$ cat src/rtl/cpu_pkg.sv
// Types and constants shared by the fetch stage and its instruction buffer.
package cpu_pkg;

  typedef enum logic [1:0] {F_REQ, F_WAIT, F_DROP} fetch_state_t;

  typedef struct packed {
    logic [31:0] instr;
    logic [31:0] pc4;
  } fetch_entry_t;

  localparam logic [31:0] PC_INC = 32'd4;

endpackage

$ cat src/rtl/fetch_fifo.sv
// Registered instruction buffer between fetch and decode; flush beats push and pop.
module fetch_fifo
  import cpu_pkg::*;
#(
  parameter  int DEPTH = 2,
  localparam int AW    = $clog2(DEPTH)
) (
  input  logic         clk,
  input  logic         rst_n,
  input  logic         push,
  input  logic         pop,
  input  logic         flush,
  input  fetch_entry_t wdata,
  output fetch_entry_t rdata,
  output logic [AW:0]  count,
  output logic         empty,
  output logic         full
);

  fetch_entry_t    mem [DEPTH];
  logic [AW-1:0]   rptr, wptr;
  logic            do_push, do_pop;

  assign do_push = push && !flush;
  assign do_pop  = pop && !empty && !flush;
  assign empty   = (count == '0);
  assign full    = (count == (AW+1)'(DEPTH));
  assign rdata   = mem[rptr];

  always_ff @(posedge clk) begin
    if (do_push) mem[wptr] <= wdata;
  end

  // DEPTH is a power of two, so the pointers wrap on their own
  always_ff @(posedge clk or negedge rst_n) begin
    if (!rst_n) begin
      rptr  <= '0;
      wptr  <= '0;
      count <= '0;
    end else if (flush) begin
      rptr  <= '0;
      wptr  <= '0;
      count <= '0;
    end else begin
      if (do_push) wptr <= wptr + 1'b1;
      if (do_pop)  rptr <= rptr + 1'b1;
      count <= count + (AW+1)'(do_push) - (AW+1)'(do_pop);
    end
  end

endmodule

$ cat src/rtl/fetch_unit.sv
// Instruction fetch: PC, one-outstanding imem handshake, redirect flush, buffered
// {instr, pc+4} toward decode.
module fetch_unit
  import cpu_pkg::*;
#(
  parameter logic [31:0] RESET_PC   = 32'h0000_0000,
  parameter int          FIFO_DEPTH = 2
) (
  input  logic        clk,
  input  logic        rst_n,
  output logic        imem_req,
  output logic [31:0] imem_addr,
  input  logic        imem_gnt,
  input  logic        imem_rvalid,
  input  logic [31:0] imem_rdata,
  input  logic        redirect,
  input  logic [31:0] redirect_pc,
  output logic        if_valid,
  output logic [31:0] if_instr,
  output logic [31:0] if_pc4,
  input  logic        id_ready
);

  localparam int CW = $clog2(FIFO_DEPTH) + 1;

  fetch_state_t  state_q, state_d;
  logic [31:0]   pc_q, pc_d, out_addr_q, out_addr_d;
  logic          run_q;
  logic          push, pop, empty, full;
  logic [CW-1:0] count;
  fetch_entry_t  head, wentry;

  // run_q holds the request low during and for the first edge after reset
  assign imem_req  = run_q && (state_q == F_REQ) && (count < CW'(FIFO_DEPTH));
  assign imem_addr = pc_q;
  assign if_valid  = !empty;
  assign if_instr  = head.instr;
  assign if_pc4    = head.pc4;
  assign pop       = if_valid && id_ready && !redirect;
  assign wentry    = '{instr: imem_rdata, pc4: out_addr_q + PC_INC};

  always_comb begin
    state_d    = state_q;
    pc_d       = pc_q;
    out_addr_d = out_addr_q;
    push       = 1'b0;
    unique case (state_q)
      F_REQ: begin
        if (imem_req && imem_gnt) begin
          out_addr_d = pc_q;
          pc_d       = pc_q + PC_INC;
          state_d    = redirect ? F_DROP : F_WAIT;
        end
      end
      F_WAIT: begin
        if (imem_rvalid) begin
          push    = !redirect && (!full || pop);
          state_d = F_REQ;
        end else if (redirect) begin
          state_d = F_DROP;
        end
      end
      F_DROP: begin
        if (imem_rvalid) state_d = F_REQ;
      end
      default: state_d = F_REQ;
    endcase
    if (redirect) pc_d = redirect_pc & ~32'h3;
  end

  always_ff @(posedge clk or negedge rst_n) begin
    if (!rst_n) begin
      state_q    <= F_REQ;
      pc_q       <= RESET_PC;
      out_addr_q <= RESET_PC;
      run_q      <= 1'b0;
    end else begin
      state_q    <= state_d;
      pc_q       <= pc_d;
      out_addr_q <= out_addr_d;
      run_q      <= 1'b1;
    end
  end

  fetch_fifo #(.DEPTH(FIFO_DEPTH)) u_fifo (
    .clk   (clk),
    .rst_n (rst_n),
    .push  (push),
    .pop   (pop),
    .flush (redirect),
    .wdata (wentry),
    .rdata (head),
    .count (count),
    .empty (empty),
    .full  (full)
  );

endmodule

$ cat config.mk
export PLATFORM = asap7
export DESIGN_NAME = fetch_unit
export DESIGN_NICKNAME = d
export VERILOG_FILES = /design/src/rtl/cpu_pkg.sv /design/src/rtl/fetch_fifo.sv /design/src/rtl/fetch_unit.sv
export SDC_FILE = /design/constraint.sdc
export NUM_CORES = 1
export LEC_CHECK = 0
export BUFFER_PORTS_ARGS = -buffer_cell BUFx2_ASAP7_75t_R
export CAP_MARGIN = 15
export CORE_AREA = 2 2 17.2 17.4
export CORNER = WC
export DETAILED_ROUTE_END_ITERATION = 8
export DIE_AREA = 0 0 19.2 19.4
export PLACE_DENSITY_LB_ADDON = 0.3
export SYNTH_ARGS = -nofsm -noshare
export SYNTH_HDL_FRONTEND = slang
export SYNTH_SLANG_ARGS = --single-unit
export TNS_END_PERCENT = 10
$ cat constraint.sdc
# times in ps, capacitances in fF
create_clock -name clk -period 1710 [get_ports clk]
set_clock_uncertainty 20 [all_clocks]
set_input_delay 0 -clock clk [delete_from_list [all_inputs] [get_ports clk]]
set_output_delay 0 -clock clk [all_outputs]
set_load 2 [all_outputs]
==> metrics, run 1 <==
Crit. End Element register; Gate power share 0.356; commonest cells in the netlist NAND2x1 (128), OA21x2 (128), DFFHQNx1 (124); share of post-route cells with drive strength above 1 0.509; PnR Total Power between 300 and 400 uW; Core Region around 230 um2; Worst Path Buf+Inv 3; IO buf count around 160; Netlist cell types 37; clk buf depth 2; Hold Path Class primary input to register; gr usage total 0.101; placed cells 1330; drc violations 0; crit-path max cell delay approximately 160 ps; Slew Limit Fails 0; Critical Path RT 1808 ps; Placer Congestion 0.530; fin crit period ~730 ps; crit-path max FO 32; fill cell count roughly 920; slowest CP cell BUFx2; P&R area growth vs syn 31.2%; Syn Area/Cell between 0.1 and 0.15 um2; # hold bufs at CTS 273; detailed-routing wirelength on M2 about 1200 um; DR WL M4 360 um; Nets between 1500 and 2000; Rel. slew slack 0.113; Clock power frac 0.235; RSZ-0062 raised after global routing false; crit path kind register to register; P_leak just over 2 uW; top cell type's share of synthesized area 0.258; Worst Tran Pin Value ~280 ps; P_int ~270 uW; Seq pwr share 0.409; Clock transition at path regs 30 ps; dominant cells by area after synthesis DFFHQNx1 (26%), DFFASRHQNx1 (18%), OA21x2 (9.3%); Die X 19.2 um; fmax 1360 MHz; max cap viols 0; hpwl dp between 1500 and 2000 um; chip height around 19 um; routed length on M3 1740 um; YS warnings 1; Hold Vio Cnt, Final 0; Max VDD drop roughly 0.001 V; net switching power 121 uW; Final Cycle Share 0.429; cell family with most CP delay simple AND/OR/NAND/NOR gates; global-route wire length before repair roughly 5000 um; I/O pin count between 150 and 200; vias in the first global route 10003; setup_tns 0 ps; Antenna Nets Post-Route 0; n_diodes 0; PnR worst setup slack between 900 and 1000 ps; Cell Area, Synth roughly 140 um2; leading area contributor after synthesis DFFHQNx1; register area roughly 62 um2; cell count after synthesis approximately 1100; Root Driver BUFx4; die footprint between 300 and 400 um2; Worst setup SP type register; critical path's most frequent cell BUFx2; DR iter-0 viols ~250; DP Worst Slack slightly above 1000 ps; critical-path cell list INVx1 -> OR4x1 -> NOR3x1 -> BUFx2 -> NOR2x1 -> AO21x1 -> BUFx2; WL final approximately 3400 um; drt pass-1 iters 4; area of the multi-input gates between 60 and 70 um2; GRT overflow 0; initial core utilization 0.614; sw frac 0.308; Seq/Total Area, Yosys 0.438; Via-to-Cell Ratio 6.79; outcome complete, no violations; H-tree depth 4; CTS tree done; cts bufs inserted 17; vias around 11000; row cnt 56; CTS Sinks 191; setup bufs post-CTS 0; fin cells between 1500 and 2000; PwrDens ~2100 mW/mm2; ys flop type DFFHQNx1; CP arrival 832 ps; Clock Latency Late Sink ~130 ps; Yosys reg bits approximately 190; Async SR Flop Fraction 0.351; count of final setup violators 0; WL/cell 2.00 um; largest net degree at the start of global routing ~100
-- worst register-to-register path, delay by kind of cell, from the launching register on --
kind            cells  stage delay [ps]
compound gates      1               41
buf+inv             3              220
flops               1              126
simple gates        3              317
-- cell usage in the layout (no fill, tap or decap), drive strengths merged, types with 2 or more instances in the layout --
cell,n
OA21,128
NOR2,43
TIELO,4
DFFASRHQN,67
NAND2,128
AO31,8
AO21,114
OR5,16
INV,113
OR4,36
BUF,518
NOR3,8
DFFHQN,124
TIEHI,68
CKINVDC,5
OA211,4
AOI21,4
OAI21,13
AND3,6
XNOR2,21
OR2,9
AO22,6
AOI211,2
AND2,80
XOR2,14
OAI22,3
OR3,27
AND4,2
-- logic make-up after synthesis --
kind of cell | after synthesis | synth area share
AND/OR/NAND/NOR | 356 | 0.235
AO/OA/AOI/OAI | 285 | 0.209
flip-flops | 191 | 0.438
buffers and inverters | 184 | 0.0768
XOR/XNOR | 35 | 0.0400
other | 2 | 0.000623
-- power groups by stage --
stage / sequential [uW] / combinational, uW / clock [uW]
4_1_cts: 160 / 137 / 92.9
5_1_grt: 163 / 147 / 96.4
3_5_place_dp: 163 / 121 / 0
2_1_floorplan: 160 / 95.1 / 0
3_3_place_gp: 163 / 120 / 0
6_report: 161 / 140 / 92.6
-- metrics by stage --
stage | hold WS, ps | util | area (um2)
after floorplan | -48.2 | - | 143
after global placement | 14.8 | 0.671 | 153
after detailed placement | 15.5 | 0.671 | 153
after CTS | -55.8 | 0.789 | 180
after global routing | 3.17 | 0.806 | 184
final | 9.90 | 0.806 | 184
-- sequential cells by signal, indices dropped and copies added (netlist names) --
| register | flops |
|---|---|
| u_fifo.wptr | 1 |
| out_addr_q | 30 |
| state_q | 2 |
| u_fifo.mem | 124 |
| u_fifo.rptr | 1 |
| u_fifo.count | 2 |
| imem_addr | 30 |
| run_q | 1 |
-- layer usage --
layer,part of all wire,up-vias,global-route usage
M1,-,4411,-
M2,0.34,6097,0.224
M3,0.52,802,0.211
M4,0.11,135,0.0320
M5,0.033,2,0.0233
M6,0.00059,2,0
M7,0.00059,-,0
-- final timing paths --
kind	startpoint	end	slack [ps]	cells after the start
hold / removal	redirect_pc[15]	imem_addr[15]	10	7
hold reg to reg	u_fifo.mem[1][28]	u_fifo.mem[1][28]	58	1
min in group asynchronous	rst_n	imem_addr[10]	20	8
max in group asynchronous	rst_n	imem_addr[9]	1576	7
setup reg to reg	state_q[1]	u_fifo.mem[0][48]	976	7
setup / recovery	state_q[1]	u_fifo.mem[0][48]	976	7
-- cell type report --
cell class | instances | area share
inverters | 107 | 0.0254
tie cells | 72 | 0.0171
well taps | 112 | 0.0177
repair buffers | 497 | 0.198
clock inverters | 11 | 0.0124
flip-flops and latches | 191 | 0.334
clock buffers | 21 | 0.0260
multi-input cells | 676 | 0.369
(Power assumes the default switching activity.)
==> inputs of run 2 (changes only) <==
Settings changed: CORE_AREA 2 2 17.2 17.4 to 2 2 18.6 18.8, DIE_AREA 0 0 19.2 19.4 to 0 0 20.6 20.8.
Clock period 1710 ps to 623 ps, I/O delays scaled along.
==> metrics, run 2 (synthesis gave the netlist of run 1 again) <==
Hold Crit Start redirect; share of post-route cells with drive strength above 1 0.511 (+0.00279); failing checks hold timing; Root Driver BUFx4; Max VDD drop 0.00471 V (+370%); hold_ws -0.899 ps (-10.8 ps); Clock Latency Late Sink 128 ps (about the same); CP arrival 651 ps (-181 ps); Critical Path RT 720 ps (-1088 ps); setup_tns 0 ps (unchanged); Top reg by flops u_fifo.mem; register area 61.6 um2 (unchanged); count of final setup violators 0 (unchanged); critical-path cell list OR4x1 -> OR4x2 -> OR3x1 -> OR5x2 -> OA211x2; crit-path max FO 11 (-66%); Placer Congestion 0.551 (+4.1%); Area after DPL 155 um2 (+1.2%); die footprint 428 um2 (+15%); setup bufs post-CTS 0 (unchanged); worst reg2reg path startpoint out_addr_q[4]; RSZ-0062 raised after global routing false; WHS Endpoint u_fifo.wptr; DR iter-0 viols 185 (-27%); fill cell count 1324 (+45%); I/O pin count 168 (unchanged); Slew Limit Fails 0 (unchanged); P_leak 2.05 uW (+0.44%); CTS tree done; gr usage total 0.0875 (-0.0135); Nets 1641 (+0.55%); R2R cell count 5 (-2); Crit. End Element register; Hold Crit Depth 6 (-1); worst flop-to-flop path endpoint u_fifo.mem[0][27]; PwrDens 5700 mW/mm2 (+170%); cell family with most CP delay simple AND/OR/NAND/NOR gates; drc violations 0 (unchanged); outcome complete, but fails checks; fin util 0.677 (-0.129); fin cells 1706 (+1.1%); Worst Path Buf+Inv 0 (-3); P&R area growth vs syn 31.1% (about the same); WP depth 5 (-2); crit-path max cell delay 118 ps (-43 ps); CTS Sinks 191 (unchanged); Hold Path Class primary input to register; Final Cycle Share 0.890 (+0.461); row cnt 61 (+8.9%); max cap viols 0 (unchanged); GRT overflow 0 (unchanged); WL/cell 1.87 um (-6.5%); R2R setup slack 69 ps (-907 ps); vias 10979 (-4.1%); crit path kind register to register; Core Region 272 um2 (+19%); Antenna Nets Post-Route 0 (unchanged); Clock transition at path regs 29 ps (about the same); IO buf count 161 (unchanged); initial core utilization 0.516 (-0.0982); drt pass-1 iters 4 (unchanged); vias in the first global route 10044 (+0.41%); Worst Tran Pin Value 250 ps (-34.1 ps); Die X 20.6 um (+7.3%); max FFs per register 124 (unchanged); global-route wire length before repair 4980 um (-0.26%); fin area 184 um2 (about the same); Via-to-Cell Ratio 6.44 (-5.2%); commonest cells after routing, fill and taps aside BUFx2 (494), NAND2x1 (128), OA21x2 (128); Hold Vio Cnt, Final 1 (+1); WL final 3190 um (-5.5%); n_diodes 0 (unchanged); placed cells 1356 (+2.0%); area of the multi-input gates 68.0 um2 (unchanged); commonest non-fill, non-tap cell in the layout BUFx2; Rel. slew slack 0.220 (+0.107); Worst setup SP type register; slowest CP cell DFFASRHQNx1; hpwl dp 2050 um (+5.7%); chip height 20.8 um (+7.2%); fin crit period 554 ps (-180 ps); H-tree depth 4 (unchanged); cts bufs inserted 17 (unchanged); clk buf depth 2 (unchanged); largest net degree at the start of global routing 87 (-12%); fmax 1800 MHz (+32%)
-- run 2: what timing repair did --
| action | in CTS | in global routing |
|---|---|---|
| hold endpoints to repair | 147 | 28 |
| hold buffers | 278 | 40 |
| setup endpoints to repair | 0 | 0 |
-- run 2: worst reg2reg max path: stages, from the launching register on --
cell         delay, ps
DFFASRHQNx1        118
OR4x1               78
OR4x2               83
OR3x1               92
OR5x2               98
OA211x2             57
-- run 2: area by class of cell --
type                       instances  share of cell area
multi-input combinational        676               0.369
sequential                       191               0.334
timing repair buffer             506               0.204
inverter                         107              0.0254
clock buffer                      19              0.0218
tap                              122              0.0193
tie                               72              0.0171
clock inverter                    13             0.00919
-- run 2: worst max-delay path by stage --
stage | startpoint | to | slack [ps]
5_1_grt | out_addr_q[4] | u_fifo.mem[0][27] | 60
3_3_place_gp | out_addr_q[4] | u_fifo.mem[0][27] | 83
6_report | out_addr_q[4] | u_fifo.mem[0][27] | 69
2_1_floorplan | out_addr_q[2] | u_fifo.mem[1][27] | 61
3_5_place_dp | out_addr_q[4] | u_fifo.mem[0][27] | 77
4_1_cts | out_addr_q[4] | u_fifo.mem[0][27] | 70
-- run 2: routing by layer --
layer	up-vias	track usage	wire length, um
M6	0	0	0
M5	0	0.0238	116
M4	123	0.0290	295
M2	5843	0.199	1210
M1	4429	-	-
M7	-	0	0
M3	584	0.175	1560
-- run 2: where the power goes --
part	switching, uW	internal, uW
clock	111	116
sequential	58.2	376
combinational	158	229
total	327	721
-- run 2: stage by stage --
stage / setup WS, ps / total power (uW) / hold slack [ps]
finish: 68.7 / 1050 / -0.899
global route: 59.5 / 1090 / 3.15
CTS: 69.9 / 1050 / -57.9
detailed placement: 77.1 / 782 / 11.9
global placement: 83.4 / 779 / 11.9
floorplan: 60.7 / 697 / -48.2
